==> src/rtl/phase_sequencer_if.sv <==
// Signal bundle between phase_sequencer and the decoder, PC, register file and memory port.
interface phase_sequencer_if #(
    parameter int unsigned CNT_W = 16
);
    logic             run;
    logic [15:0]      COMMAND;
    logic             write;
    logic             writeEnable;
    logic             PC_load;
    logic             branch_taken;
    logic             mem_ready;
    logic             step;

    logic [4:0]       phase;
    logic             ir_load;
    logic             pc_inc;
    logic             pc_load_en;
    logic             reg_we;
    logic             mem_req;
    logic             mem_we;
    logic             halted;
    logic [CNT_W-1:0] instr_count;

    modport master (
        input  run, COMMAND, write, writeEnable, PC_load, branch_taken, mem_ready, step,
        output phase, ir_load, pc_inc, pc_load_en, reg_we, mem_req, mem_we, halted,
               instr_count
    );

    modport slave (
        output run, COMMAND, write, writeEnable, PC_load, branch_taken, mem_ready, step,
        input  phase, ir_load, pc_inc, pc_load_en, reg_we, mem_req, mem_we, halted,
               instr_count
    );
endinterface

==> src/rtl/phase_sequencer.sv <==
// Five-phase instruction sequencer gating decoder strobes into fetch/read/execute/memory/writeback.
// Optional single-step mode (STEP_WAIT after every writeback) is enabled by defining SEQ_STEP_EN.
module phase_sequencer #(
    parameter int unsigned CNT_W = 16
) (
    input logic               clk,
    input logic               reset,
    phase_sequencer_if.master bus
);
    localparam int unsigned PH_W = 5;

    typedef enum logic [2:0] {
        IDLE      = 3'd0,
        P1        = 3'd1,
        P2        = 3'd2,
        P3        = 3'd3,
        P4        = 3'd4,
        P5        = 3'd5,
        HALT      = 3'd6
`ifdef SEQ_STEP_EN
        , STEP_WAIT = 3'd7
`endif
    } state_t;

    state_t            state;
    logic [PH_W-1:0]   phase_q;
    logic              halted_q;
    logic [CNT_W-1:0]  count;

    logic              is_load;
    logic              is_hlt;
    logic              mem_phase;
    state_t            after_wb;

    logic              ir_load_c;
    logic              pc_inc_c;
    logic              pc_load_en_c;
    logic              reg_we_c;
    logic              mem_req_c;
    logic              mem_we_c;

    // Instruction classes resolved from the opcode field.
    assign is_load   = (bus.COMMAND[15:14] == 2'b00);
    assign is_hlt    = (bus.COMMAND[15:14] == 2'b11) && (bus.COMMAND[7:4] == 4'hF);
    assign mem_phase = is_load | bus.writeEnable;

    logic unused_cmd_bits;
    assign unused_cmd_bits = ^{bus.COMMAND[13:8], bus.COMMAND[3:0]};

`ifdef SEQ_STEP_EN
    assign after_wb = STEP_WAIT;
`else
    assign after_wb = P1;
    logic unused_step;
    assign unused_step = bus.step;
`endif

    function automatic logic [PH_W-1:0] phase_of(input state_t s);
        logic [PH_W-1:0] ph;
        ph = '0;
        case (s)
            P1:      ph = PH_W'(5'b00001);
            P2:      ph = PH_W'(5'b00010);
            P3:      ph = PH_W'(5'b00100);
            P4:      ph = PH_W'(5'b01000);
            P5:      ph = PH_W'(5'b10000);
            default: ph = '0;
        endcase
        return ph;
    endfunction

    // Phase FSM; phase and halted are registered alongside the state they describe.
    always_ff @(posedge clk) begin
        if (reset) begin
            state    <= IDLE;
            phase_q  <= '0;
            halted_q <= 1'b0;
            count    <= '0;
        end else begin
            case (state)
                IDLE: begin
                    if (bus.run) begin
                        state   <= P1;
                        phase_q <= phase_of(P1);
                    end
                end
                P1: begin
                    if (bus.mem_ready) begin
                        state   <= P2;
                        phase_q <= phase_of(P2);
                    end
                end
                P2: begin
                    state   <= P3;
                    phase_q <= phase_of(P3);
                end
                P3: begin
                    if (is_hlt) begin
                        state    <= HALT;
                        phase_q  <= '0;
                        halted_q <= 1'b1;
                    end else begin
                        state   <= P4;
                        phase_q <= phase_of(P4);
                    end
                end
                P4: begin
                    if (!mem_phase || bus.mem_ready) begin
                        state   <= P5;
                        phase_q <= phase_of(P5);
                    end
                end
                P5: begin
                    state   <= after_wb;
                    phase_q <= phase_of(after_wb);
                    count   <= count + CNT_W'(1);
                end
                HALT: begin
                    if (bus.run) begin
                        state    <= P1;
                        phase_q  <= phase_of(P1);
                        halted_q <= 1'b0;
                    end
                end
`ifdef SEQ_STEP_EN
                STEP_WAIT: begin
                    if (bus.step) begin
                        state   <= P1;
                        phase_q <= phase_of(P1);
                    end
                end
`endif
                default: begin
                    state    <= IDLE;
                    phase_q  <= '0;
                    halted_q <= 1'b0;
                end
            endcase
        end
    end

    // Strobes follow the current phase and the same-cycle decoder/handshake inputs.
    always_comb begin
        ir_load_c    = 1'b0;
        pc_inc_c     = 1'b0;
        pc_load_en_c = 1'b0;
        reg_we_c     = 1'b0;
        mem_req_c    = 1'b0;
        mem_we_c     = 1'b0;
        case (state)
            P1: begin
                mem_req_c = 1'b1;
                ir_load_c = bus.mem_ready;
            end
            P4: begin
                if (mem_phase) begin
                    mem_req_c = 1'b1;
                    mem_we_c  = bus.writeEnable;
                end
            end
            P5: begin
                reg_we_c = bus.write;
                if (bus.PC_load && bus.branch_taken) begin
                    pc_load_en_c = 1'b1;
                end else begin
                    pc_inc_c = 1'b1;
                end
            end
            default: begin
            end
        endcase
    end

    assign bus.phase       = phase_q;
    assign bus.halted      = halted_q;
    assign bus.instr_count = count;
    assign bus.ir_load     = ir_load_c;
    assign bus.pc_inc      = pc_inc_c;
    assign bus.pc_load_en  = pc_load_en_c;
    assign bus.reg_we      = reg_we_c;
    assign bus.mem_req     = mem_req_c;
    assign bus.mem_we      = mem_we_c;

    a_pc_excl: assert property (@(posedge clk) disable iff (reset) !(pc_inc_c && pc_load_en_c));
    a_phase_1h: assert property (@(posedge clk) disable iff (reset) $onehot0(phase_q));
endmodule

==> src/flat_wrapper.sv <==
// flat-port wrapper written by rule: the top's interface ports become plain ports
module phase_sequencer_flat 
#(
    parameter int unsigned CNT_W = 16
)
  (clk, reset, bus_run, bus_COMMAND, bus_write, bus_writeEnable, bus_PC_load, bus_branch_taken, bus_mem_ready, bus_step, bus_phase, bus_ir_load, bus_pc_inc, bus_pc_load_en, bus_reg_we, bus_mem_req, bus_mem_we, bus_halted, bus_instr_count);
  phase_sequencer_if #(.CNT_W(CNT_W)) bus_i ();
  input logic clk;
  input logic reset;
  input wire logic [$bits(bus_i.run)-1:0] bus_run;
  input wire logic [$bits(bus_i.COMMAND)-1:0] bus_COMMAND;
  input wire logic [$bits(bus_i.write)-1:0] bus_write;
  input wire logic [$bits(bus_i.writeEnable)-1:0] bus_writeEnable;
  input wire logic [$bits(bus_i.PC_load)-1:0] bus_PC_load;
  input wire logic [$bits(bus_i.branch_taken)-1:0] bus_branch_taken;
  input wire logic [$bits(bus_i.mem_ready)-1:0] bus_mem_ready;
  input wire logic [$bits(bus_i.step)-1:0] bus_step;
  output wire logic [$bits(bus_i.phase)-1:0] bus_phase;
  output wire logic [$bits(bus_i.ir_load)-1:0] bus_ir_load;
  output wire logic [$bits(bus_i.pc_inc)-1:0] bus_pc_inc;
  output wire logic [$bits(bus_i.pc_load_en)-1:0] bus_pc_load_en;
  output wire logic [$bits(bus_i.reg_we)-1:0] bus_reg_we;
  output wire logic [$bits(bus_i.mem_req)-1:0] bus_mem_req;
  output wire logic [$bits(bus_i.mem_we)-1:0] bus_mem_we;
  output wire logic [$bits(bus_i.halted)-1:0] bus_halted;
  output wire logic [$bits(bus_i.instr_count)-1:0] bus_instr_count;
  assign bus_i.run = bus_run;
  assign bus_i.COMMAND = bus_COMMAND;
  assign bus_i.write = bus_write;
  assign bus_i.writeEnable = bus_writeEnable;
  assign bus_i.PC_load = bus_PC_load;
  assign bus_i.branch_taken = bus_branch_taken;
  assign bus_i.mem_ready = bus_mem_ready;
  assign bus_i.step = bus_step;
  assign bus_phase = bus_i.phase;
  assign bus_ir_load = bus_i.ir_load;
  assign bus_pc_inc = bus_i.pc_inc;
  assign bus_pc_load_en = bus_i.pc_load_en;
  assign bus_reg_we = bus_i.reg_we;
  assign bus_mem_req = bus_i.mem_req;
  assign bus_mem_we = bus_i.mem_we;
  assign bus_halted = bus_i.halted;
  assign bus_instr_count = bus_i.instr_count;
  phase_sequencer #(.CNT_W(CNT_W)) u_core (.clk(clk), .reset(reset), .bus(bus_i));
endmodule
==> config.mk <==
export PLATFORM = ihp-sg13g2
export DESIGN_NAME = phase_sequencer_flat
export DESIGN_NICKNAME = d
export VERILOG_FILES = /design/src/rtl/phase_sequencer_if.sv /design/src/rtl/phase_sequencer.sv /design/src/flat_wrapper.sv
export SDC_FILE = /design/constraint.sdc
export NUM_CORES = 1
export LEC_CHECK = 0
export BUFFER_PORTS_ARGS = -buffer_cell sg13g2_buf_2
export CORE_MARGIN = 20
export CORE_UTILIZATION = 40
export DETAILED_ROUTE_END_ITERATION = 12
export GPL_ROUTABILITY_DRIVEN = 0
export PLACE_DENSITY = 0.64
export REMOVE_ABC_BUFFERS = 1
export SYNTH_ARGS = -nofsm -noshare
export SYNTH_HDL_FRONTEND = slang
export SYNTH_SLANG_ARGS = --single-unit
==> constraint.sdc <==
create_clock -name clk -period 2.8 [get_ports clk]
set_input_delay 0.42 -clock clk [delete_from_list [all_inputs] [get_ports clk]]
set_output_delay 0.42 -clock clk [all_outputs]
set_load 0.02 [all_outputs]
Word-level counts from Yosys, hierarchy flattened
Index checks and enable logic that the tools add are counted.
- mux-type cells: 23
- equal/unequal tests: 13
- $add $sub $neg: 1
- reduce and logical (&&, ||, !) cells: 10
- bitwise operators: 2
- operators with widths (operator ; number):
    5-bit one-hot mux with 6 select lines ; 1
    3-bit one-hot mux with 6 select lines ; 1
    16-bit by 1-bit adder with 16-bit output (second input constant) ; 1
    5-bit 2-to-1 mux ; 3
    1-bit 2-to-1 mux ; 11
    3-bit == test (second input constant) ; 3
    3-bit 2-to-1 mux ; 3
    3-bit by 2-bit == test with 1-bit output (second input constant) ; 2
    2-bit by 1-bit inequality test with 1-bit output (second input constant) ; 3
    3-bit AND reduction ; 2
    5-bit OR reduction ; 1
    4-bit == test (second input constant) ; 1
    4-bit 2-to-1 mux ; 1
    2-bit inequality test (second input constant) ; 2
    3-bit by 1-bit == test with 1-bit output (second input constant) ; 1
    3-bit zero test ; 1
    1-bit one-hot mux with 3 select lines ; 1
    2-bit == test (second input constant) ; 1
    1-bit logical AND ; 2
    2-bit zero test ; 1
    2-bit 2-to-1 mux ; 1
    1-bit one-hot mux with 2 select lines ; 1
    2-bit OR reduction ; 1
    1-bit zero test ; 1
    other kinds (3) ; 3
- flip-flop bits (word level): 25
- bits of input ports: 25
- logic and storage cells: 53
- output and inout bits: 28

Depth between registers and ports, before layout
Gate-level depths: netlist of the first run.
- word-level depth: 6
- depth in mapped cells: 5
- depth with buffers taken out: 4

Least setup slack after synthesis of the first run
Ideal clock, no wire load.
- path type: input -> output
- start point: input port bus_COMMAND[14]
- end point: output port bus_mem_req
- stages on the path: 3
- data required time: 2.380 ns
- setup slack: 1.643 ns
- path buffers: 0
- arrival time: 0.737 ns
- path through: nor2_1 o21ai_1 a21oi_1
- word-level cells in the longest chain between the ends: 4
- ends and longest elaborated chain (what ; RTL line ; text):
    from (decl) ; flat_wrapper.sv:11 ; input wire logic [$bits(bus_i.COMMAND)-1:0] bus_COMMAND;
    2-bit zero test ; phase_sequencer.sv:43 ; assign is_load = (bus.COMMAND[15:14] == 2'b00);
    1-bit bitwise OR ; phase_sequencer.sv:45 ; assign mem_phase = is_load | bus.writeEnable;
    1-bit 2-to-1 mux ; phase_sequencer.sv:156 ; if (mem_phase) begin
    1-bit one-hot mux with 2 select lines ; phase_sequencer.sv:150 ; case (state)
    to (decl) ; flat_wrapper.sv:23 ; output wire logic [$bits(bus_i.mem_req)-1:0] bus_mem_req;
No other way between the ends.

Worst setup path in the final report of the first run
- start point: register u_core.state[0]
- end point: output port bus_pc_load_en
- word-level cells in the longest chain between the ends: 2
- ends and longest elaborated chain (what ; RTL line ; text):
    from (decl) ; phase_sequencer.sv:25 ; state_t state;
    from (signal assigned) ; phase_sequencer.sv:114 ; state <= after_wb;
    3-bit == test ; phase_sequencer.sv:150 ;
    1-bit 2-to-1 mux ; phase_sequencer.sv:150 ;
    to (decl) ; flat_wrapper.sv:21 ; output wire logic [$bits(bus_i.pc_load_en)-1:0] bus_pc_load_en;
No other way between the ends.

==> summary.txt, run 1 <==
Max-Slew Margin vs Limit: 0.855
Crit path max-delay cell type: dfrbpq_1
Avg Inst Size Synth: 15.3 sq um
Reg power frac: 0.705
Startpoint Class: flop
Critical Path AT: 1.08 ns
Post-CTS Setup Bufs: 0
Metal4 Wirelength: 46 um
GRT Residual Overflow: 0
Critical-path cell list: nand3b_1, buf_1, nor2_1, buf_2
CTS tree: done
Total routed wirelength: 5050 um
Diodes inserted: 0
Max frequency: 0.666 GHz
N_taps: 0
CP Capture Type: primary output
Max-fanout violation count: 0
DRC violations left: 0
Clk_skew: 0.00507 ns
Int Pwr: 584 uW
Layout Cells excl Fill: 250
Required time of the critical path: 2.38 ns
Sequential fraction of the synthesis area: 0.459
Tmin final: 1.50 ns
Avg WL per Cell: 20.2 um
Die Height: 122 um
I/O Pins: 53
Fin Setup TNS: 0 ns
Max layer used: Metal4
Initial antenna violation count: 0
CTS root buf: buf_4
# resized after CTS: 0
Initial DRT Pass Iterations: 4
Switching power: 118 uW
Antenna Nets Post-Route: 0
Switching Share: 0.169
Pin count of the biggest net entering global routing: 9
Cell family with most CP delay: simple AND/OR/NAND/NOR gates
# clock sinks: 25
Ys Warns: 1
Worst-path clk slew: 0.05 ns
Cell Pwr Density: 213 nW/um^2
Clock share of power: 0.212
Number of global-route vias before repair: 1350
Worst Tran Pin Value: 0.365 ns
Final hold slack: 0.291 ns
Number of buffers created by CTS: 5
Mapped cell area: 2670 sq um
Via Count: 1315
Synth cell types: 27
Fin crit share: 0.536
H-tree Lvls: 2
Post-Synthesis Cells: 175
Combinational fraction of design power: 0.083
Hold/Removal Path Class: flop to flop
Status: finished clean
DP Cell Count: 242
Share of cells above drive strength 1: 0.196
Final #Nets: 274
Pleak: 187 nW
Die Span X: 122 um
RSZ-0062 raised after global routing: false
Final setup viols: 0
Delay of the slowest critical-path stage: 0.27 ns
Num rows: 20
Metal2 WL: 2790 um
Die area: 14800 sq um
Synth Register Bits: 25
VDD IR-drop max: 1.69 mV
Endpoints failing hold: 0
Vias per cell: 5.26
Critical path class: flop to primary output
Starting Density: 0.435
Worst path buffer plus inverter count: 2
Global-route usage over all layers: 0.0497
Max-slew violations: 0
Core footprint: 6130 sq um
Clk Latency, worst-skew pair: 0.20 ns
Port Buf Inserts: 41
Maxcap violations: 0
Area growth syn-to-layout: 23.5%
Post-CTS Hold Buffers: 0
Longest Clk Path Bufs: 2
Starting DRC count in detailed routing: 53
First-pass GRT wire length: 8080 um
Critical path peak fanout: 8
DP Wirelength: 4080 um
Metal3 wire length: 2210 um
==> layout by cell type (no fill, tap or decap), types with 3 or more instances in the layout <==
cell / count
xnor2_1: 8
buf_2: 41
o21ai_1: 18
nor2_1: 19
and2_1: 5
buf_1: 11
inv_1: 16
nor3_1: 4
dfrbpq_1: 25
buf_4: 5
a221oi_1: 5
or4_1: 3
nand4_1: 7
nor2b_1: 9
tiehi: 25
a21oi_1: 13
nand2_1: 10
nand2b_1: 8
nand3b_1: 4
==> registers in the layout, summed over array words and instances (netlist names) <==
signal and count:
u_core.bus.halted 1, u_core.state 3, u_core.bus.phase 5, u_core.bus.instr_count 16
==> routing by layer <==
metal | vias up | GRT usage
Metal2 | 561 | 0.123
Metal3 | 10 | 0.0807
Metal5 | - | 0
Metal4 | 0 | 0.000326
Metal1 | 744 | -
==> tightest hold or removal path, stage by stage, from the launching register on <==
cell	delay (ns)
dfrbpq_1	0.18
a21oi_1	0.04
nor2b_1	0.03
==> final cells by class <==
| cell class | instances | area [sq um] |
|---|---|---|
| tie cells | 25 | 181 |
| repair buffers | 52 | 452 |
| flip-flops and latches | 25 | 1220 |
| fillers | 373 | 2840 |
| inverters | 13 | 70.8 |
| multi-input cells | 127 | 1280 |
| clock buffers | 5 | 72.6 |
| clock inverters | 3 | 16.3 |
==> stage by stage <==
stage,utilization,cell area [sq um],setup WS (ns),power [mW]
6_report,0.538,3300,1.30,0.703
5_1_grt,0.538,3300,1.16,0.730
4_1_cts,0.538,3300,1.30,0.708
3_5_place_dp,0.523,3210,1.46,0.561
3_3_place_gp,0.523,3210,1.47,0.560
2_1_floorplan,-,2760,1.42,0.535
==> power groups by stage <==
stage | clock (mW) | combinational, mW | sequential, mW
5_1_grt | 0.169 | 0.0656 | 0.496
3_5_place_dp | 0 | 0.0586 | 0.502
4_1_cts | 0.154 | 0.0587 | 0.495
6_report | 0.149 | 0.0584 | 0.496
3_3_place_gp | 0 | 0.0582 | 0.502
2_1_floorplan | 0 | 0.0297 | 0.505
==> synthesized netlist by cell type, drive strengths merged <==
master	count	area (sq um)
dfrbpq	25	1220
nor2	19	138
o21ai	18	163
a21oi	13	118
inv	13	70.8
nand2	10	72.6
buf	9	87.1
nor2b	9	81.6
nand2b	8	72.6
xnor2	8	116
nand4	7	76.2
a221oi	5	72.6
and2	5	45.4
nand3b	4	50.8
nor3	4	36.3
or3	4	54.4
nor4	3	43.5
or4	3	43.5
a21o	2	25.4
mux2	2	36.3
and4	1	14.5
nand3	1	9.07
or2	1	9.07
tiehi	1	7.26
==> final timing paths <==
path,cells after the start,from,slack [ns],end
min,2,u_core.bus.halted,0.29,u_core.bus.halted
max,4,u_core.state[0],1.30,bus_pc_load_en
max reg2reg,5,u_core.state[0],1.42,u_core.bus.instr_count[13]
min reg2reg,2,u_core.bus.halted,0.29,u_core.bus.halted
==> cell families (layout without fill, tap and decap cells) <==
family | count (synthesis) | count (layout) | synth area share
compound gates | 38 | 38 | 0.142
xor+xnor | 8 | 8 | 0.0435
buf+inv | 22 | 73 | 0.0591
flops | 25 | 25 | 0.459
mux | 2 | 2 | 0.0136
other cells | 1 | 25 | 0.00272
simple gates | 79 | 79 | 0.280
(Power assumes the default switching activity.)
==> inputs of run 2 (changes only) <==
- ABC_AREA: unset -> 1
- PLACE_DENSITY: 0.64 -> 0.69
- clock period: 2.8 -> 1.3 ns (I/O delays scaled with it)
==> summary.txt, run 2 <==
Synth cell types: 22 (was 27)
Max-slew violations: 0 (unchanged)
Fin crit share: 1.11
Metal2 WL: 3060 um (was 2790 um)
Fin Setup TNS: -0.585 ns (was 0 ns)
Mapped cell area: 2210 sq um (was 2670 sq um)
Top post-synthesis cells by area: dfrbpq_1 (55%), nor2_1 (9.8%), nor3_1 (6.1%) (was dfrbpq_1 (46%), o21ai_1 (6.1%), nor2_1 (5.2%))
CTS tree: done (unchanged)
H-tree Lvls: 2 (unchanged)
Final hold slack: 0.170 ns (was 0.291 ns)
Diodes inserted: 0 (unchanged)
Ys Warns: 1 (unchanged)
Area growth syn-to-layout: 42.5% (was 23.5%)
Initial antenna violation count: 0 (unchanged)
Global-route usage over all layers: 0.0524 (was 0.0497)
Number of buffers created by CTS: 5 (unchanged)
Combinational fraction of design power: 0.262 (was 0.083)
Metal3 wire length: 1740 um (was 2210 um)
Avg WL per Cell: 19.8 um (was 20.2 um)
Starting DRC count in detailed routing: 71 (was 53)
Int Pwr: 1.53 mW (was 584 uW)
Hold/Removal Path Class: primary input to flop (was flop to flop)
GRT Residual Overflow: 0 (unchanged)
Cell Pwr Density: 656 nW/um^2 (was 213 nW/um^2)
Die Span X: 114 um (was 122 um)
Metal4 Wirelength: 128 um (was 46 um)
Pleak: 130 nW (was 187 nW)
Switching Share: 0.262 (was 0.169)
Commonest non-fill, non-tap cell in the layout: buf_2 (unchanged)
Final #Nets: 273 (was 274)
Antenna Nets Post-Route: 0 (unchanged)
Layout Cells excl Fill: 249 (was 250)
Status: finished, violations left (was finished clean)
Endpoints failing hold: 0 (unchanged)
Max layer used: Metal4 (unchanged)
CTS root buf: buf_4 (unchanged)
Required time of the critical path: 1.37 ns (was 2.38 ns)
Port Buf Inserts: 41 (unchanged)
Final Total Pwr: 2.07 mW (was 703 uW)
Synth Register Bits: 25 (unchanged)
Violated checks: setup timing
Post-Synthesis Cells: 145 (was 175)
Max reg flops: 16 (unchanged)
Maxcap violations: 0 (unchanged)
Sequential fraction of the synthesis area: 0.553 (was 0.459)
DRC violations left: 0 (unchanged)
Longest Clk Path Bufs: 2 (unchanged)
Critical path peak fanout: 3 (was 8)
Total routed wirelength: 4930 um (was 5050 um)
Count leader, synth: nor2_1 (was dfrbpq_1)
Share of cells above drive strength 1: 0.297 (was 0.196)
RSZ-0062 raised after global routing: true (was false)
CP Capture Type: flop (was primary output)
Post-synth top area share: 0.553 (was 0.459)
Die Height: 114 um (was 122 um)
Clk Latency, worst-skew pair: 0.19 ns (was 0.20 ns)
Core footprint: 5030 sq um (was 6130 sq um)
Critical Path AT: 1.51 ns (was 1.08 ns)
Switching power: 542 uW (was 118 uW)
Final setup viols: 7 (was 0)
Top cells by count, synth: nor2_1 (30), dfrbpq_1 (25), inv_1 (20) (was dfrbpq_1 (25), nor2_1 (19), o21ai_1 (18))
First-pass GRT wire length: 7330 um (was 8080 um)
Max-Slew Margin vs Limit: 0.924 (was 0.855)
Clock share of power: 0.154 (was 0.212)
Synth area leader: dfrbpq_1 (unchanged)
Dpl cell area: 2890 sq um (was 3210 sq um)
DP Cell Count: 228 (was 242)
Worst Tran Pin Value: 0.191 ns (was 0.365 ns)
VDD IR-drop max: 3.81 mV (was 1.69 mV)
N_taps: 0 (unchanged)
Clk_skew: 0.00122 ns (was 0.00507 ns)
Avg Inst Size Synth: 15.3 sq um (about the same)
Via Count: 1230 (was 1315)
# clock sinks: 25 (unchanged)
Pin count of the biggest net entering global routing: 9 (unchanged)
Post-route cell area: 3150 sq um (was 3300 sq um)
Most frequent cells in the layout: buf_2 (48), buf_1 (26), nor2_1 (25), tiehi (25), dfrbpq_1 (24) (was buf_2 (41), dfrbpq_1 (25), tiehi (25), nor2_1 (19), o21ai_1 (18))
Max-fanout violation count: 0 (unchanged)
Initial DRT Pass Iterations: 4 (unchanged)
DP Wirelength: 3880 um (was 4080 um)
Critical path class: flop to flop (was flop to primary output)
Starting Density: 0.440 (was 0.435)
Reg power frac: 0.584 (was 0.705)
I/O Pins: 53 (unchanged)
Number of global-route vias before repair: 1191 (was 1350)
Startpoint Class: flop (unchanged)
Setup ws final: -0.140 ns (was 1.30 ns)
Vias per cell: 4.94 (was 5.26)
Worst-path clk slew: 0.05 ns (about the same)
Max frequency: 0.695 GHz
Num rows: 18 (was 20)
Die area: 13100 sq um (was 14800 sq um)
Main synth FF type: dfrbpq_1 (unchanged)
Tmin final: 1.44 ns
[run 2: worst paths after layout]
| path | startpoint | cells past startpoint | slack (ns) | to |
|---|---|---|---|---|
| setup / recovery | u_core.state[1] | 13 | -0.14 | u_core.bus.instr_count[13] |
| hold / removal | reset | 2 | 0.17 | u_core.bus.phase[1] |
| setup reg to reg | u_core.state[1] | 13 | -0.14 | u_core.bus.instr_count[13] |
| hold reg to reg | u_core.bus.phase[0] | 2 | 0.31 | u_core.bus.phase[0] |
[run 2: repair_timing]
| action | CTS | global route |
|---|---|---|
| resized for setup | 5 | 17 |
| hold buffers | 0 | 0 |
| pin swaps | 3 | 5 |
| setup endpoints to repair | 11 | 17 |
| setup buffers | 6 | 7 |
[run 2: final cells by class]
cell class	count	area, sq um
Clock buffer	5	72.6
Sequential cell	25	1230
Tie cell	25	181
Multi-Input combinational cell	96	898
Timing Repair Buffer	74	624
Fill cell	281	1880
Inverter	21	134
Clock inverter	3	16.3
[run 2: stage by stage]
step / utilization / setup slack, ns
after floorplan: - / -0.179
after global placement: 0.575 / -0.0798
after detailed placement: 0.575 / -0.129
after CTS: 0.605 / -0.113
after global routing: 0.627 / -0.273
final: 0.627 / -0.140
[run 2: cells by family (layout without fill, tap and decap cells)]
logic type | Yosys count | after routing | share of synthesized area
other cells | 1 | 25 | 0.00328
flops | 25 | 25 | 0.553
simple gates | 80 | 80 | 0.307
buf+inv | 23 | 103 | 0.0639
compound gates | 16 | 16 | 0.0721
[run 2: metal layers]
metal | vias to the layer above | track usage
Metal5 | - | 0
Metal4 | 0 | 0
Metal1 | 676 | -
Metal3 | 23 | 0.0687
Metal2 | 531 | 0.152
[run 2: critical path, stage by stage, from the launching register on]
cell and delay (ns):
dfrbpq_2 0.22, inv_8 0.03, nand3_1 0.11, nor2_2 0.08, nand4_1 0.10, buf_2 0.10, nor3_2 0.09, nand4_1 0.11
buf_2 0.11, buf_2 0.08, nor2_2 0.06, and2_1 0.11, nor2_2 0.05, nor3_2 0.08
[run 2: power by group through the flow]
stage | sequential (mW) | combinational, mW | clock [mW]
2_1_floorplan | 1.26 | 0.261 | 0
3_3_place_gp | 1.22 | 0.496 | 0
3_5_place_dp | 1.22 | 0.504 | 0
4_1_cts | 1.21 | 0.515 | 0.330
5_1_grt | 1.21 | 0.603 | 0.362
6_report | 1.21 | 0.542 | 0.319
==> inputs of run 3 (changes only) <==
- PLACE_DENSITY: 0.69 -> 0.67
- clock period: 1.3 -> 1.6 ns (I/O delays scaled with it)
==> summary.txt, run 3 (synthesized netlist as in run 2, its figures left out) <==
Status: finished clean (was finished, violations left)
Hold/Removal Path Class: primary input to flop (unchanged)
HP Start: reset (unchanged)
H-tree Lvls: 2 (unchanged)
Crit path max-delay cell type: dfrbpq_2 (unchanged)
Starting DRC count in detailed routing: 60 (was 71)
Worst-path clk slew: 0.05 ns (about the same)
Via Count: 1148 (was 1230)
Critical path depth: 10 (was 13)
CTS tree: done (unchanged)
Sequential cell area: 1230 sq um (about the same)
Critical path class: flop to flop (unchanged)
Total routed wirelength: 4530 um (was 4930 um)
Setup ws final: 0.0170 ns (was -0.140 ns)
Die Span X: 114 um (unchanged)
GRT Residual Overflow: 0 (unchanged)
CP Capture Type: flop (unchanged)
Maxcap violations: 0 (unchanged)
Worst Tran Pin Value: 0.185 ns (was 0.191 ns)
Num rows: 18 (unchanged)
Tmin final: 1.58 ns (was 1.44 ns)
Core footprint: 5030 sq um (unchanged)
RSZ-0062 raised after global routing: true (unchanged)
Final setup viols: 0 (was 7)
Final #Nets: 255 (was 273)
Worst Reg2Reg Path Length in Cells: 10 (was 13)
Fillers: 288 (was 281)
Max-fanout violation count: 0 (unchanged)
DRC violations left: 0 (unchanged)
Commonest non-fill, non-tap cell in the layout: buf_2 (unchanged)
Max reg flops: 16 (unchanged)
Pleak: 141 nW (was 130 nW)
Hold path depth: 2 (unchanged)
Required time of the critical path: 1.67 ns (was 1.37 ns)
Die area: 13100 sq um (unchanged)
I/O Pins: 53 (unchanged)
Worst path buffer plus inverter count: 1 (was 4)
VDD IR-drop max: 4.52 mV (was 3.81 mV)
Critical Path AT: 1.66 ns (was 1.51 ns)
Max frequency: 0.632 GHz (was 0.695 GHz)
CTS root buf: buf_4 (unchanged)
Place WS: -0.00997 ns (was -0.129 ns)
Startpoint Class: flop (unchanged)
Global-route usage over all layers: 0.0490 (was 0.0524)
Post-layout util: 0.587 (was 0.627)
Critical path peak fanout: 6 (was 3)
# clock sinks: 25 (unchanged)
Multi-input gate area: 840 sq um (was 898 sq um)
Critical path startpoint: u_core.state[2] (was u_core.state[1])
Avg WL per Cell: 19.6 um (was 19.8 um)
Cell family with most CP delay: simple AND/OR/NAND/NOR gates (unchanged)
Diodes inserted: 0 (unchanged)
Delay of the slowest critical-path stage: 0.22 ns (about the same)
Clk_skew: 0.00266 ns (was 0.00122 ns)
Port Buf Inserts: 41 (unchanged)
Pin count of the biggest net entering global routing: 9 (unchanged)
First-pass GRT wire length: 6850 um (was 7330 um)
Endpoints failing hold: 0 (unchanged)
Max-slew violations: 0 (unchanged)
Number of global-route vias before repair: 1118 (was 1191)
Starting Density: 0.440 (unchanged)
N_taps: 0 (unchanged)
Vias per cell: 4.97 (was 4.94)
Post-CTS Hold Buffers: 0 (unchanged)
Antenna Nets Post-Route: 0 (unchanged)
Area growth syn-to-layout: 33.3% (was 42.5%)
R2R Path Start: u_core.state[2] (was u_core.state[1])
DP Wirelength: 3590 um (was 3880 um)
Clk Latency, worst-skew pair: 0.19 ns (about the same)
Number of buffers created by CTS: 5 (unchanged)
Cell Pwr Density: 553 nW/um^2 (was 656 nW/um^2)
Fin crit share: 0.989 (was 1.11)
Share of cells above drive strength 1: 0.234 (was 0.297)
Initial antenna violation count: 0 (unchanged)
Die Height: 114 um (unchanged)
Most frequent cells in the layout: buf_2 (42), nor2_1 (30), tiehi (25), inv_1 (23), dfrbpq_1 (22) (was buf_2 (48), buf_1 (26), nor2_1 (25), tiehi (25), dfrbpq_1 (24))
Max-Slew Margin vs Limit: 0.926 (was 0.924)
Longest Clk Path Bufs: 2 (unchanged)
Initial DRT Pass Iterations: 4 (unchanged)
Critical-path cell list: nand3_1, nor2_2, nand4_1, nor3_2, nand4_1, buf_2, nor3_2, nand2_1, nand2b_1, nor2b_1 (was inv_8, nand3_1, nor2_2, nand4_1, buf_2, nor3_2, nand4_1, buf_2, buf_2, nor2_2, and2_1, nor2_2, nor3_2)
## run 3: changes by cell type in the layout (fill, tap and decap cells not counted), sizes merged
cell | previous run | this run
buf | 79 | 61
## run 3: power breakdown
group          internal, mW  switching [mW]
logic                 0.139           0.239
clock network         0.121           0.135
registers             0.954          0.0415
total                  1.21           0.416
## run 3: layer usage
metal | routed length [um] | part of all wire | global-route usage
Metal4 | 91 | 0.020 | 0
Metal2 | 2690 | 0.59 | 0.131
Metal5 | 0 | 0 | 0
Metal3 | 1750 | 0.39 | 0.0718
## run 3: final timing paths
| path | end | slack, ns |
|---|---|---|
| setup / recovery | u_core.bus.instr_count[15] | 0.02 |
| hold / removal | u_core.bus.instr_count[10] | 0.21 |
| setup reg to reg | u_core.bus.instr_count[15] | 0.02 |
| hold reg to reg | u_core.bus.halted | 0.31 |
## run 3: cell type report
type	instances	area share
tie	25	0.0615
clock buffer	5	0.0246
inverter	21	0.0431
timing repair buffer	56	0.164
clock inverter	3	0.00554
multi-input combinational	96	0.285
sequential	25	0.417
## run 3: timing repair
item,4_1_cts,5_1_grt
setup endpoints to repair,2,4
pin swaps,1,5
resized for setup,0,3
setup buffers,1,10
## run 3: stage by stage
stage          std cells  setup TNS, ns  hold slack [ns]  area (sq um)  total power, mW
6_report             231              0            0.213          2950             1.63
3_3_place_gp         212              0            0.294          2770             1.36
5_1_grt              231         -0.315            0.215          2950             1.71
3_5_place_dp         212       -0.00997            0.297          2770             1.37
2_1_floorplan        167              0            0.296          2370             1.23
4_1_cts              221              0            0.209          2870             1.63
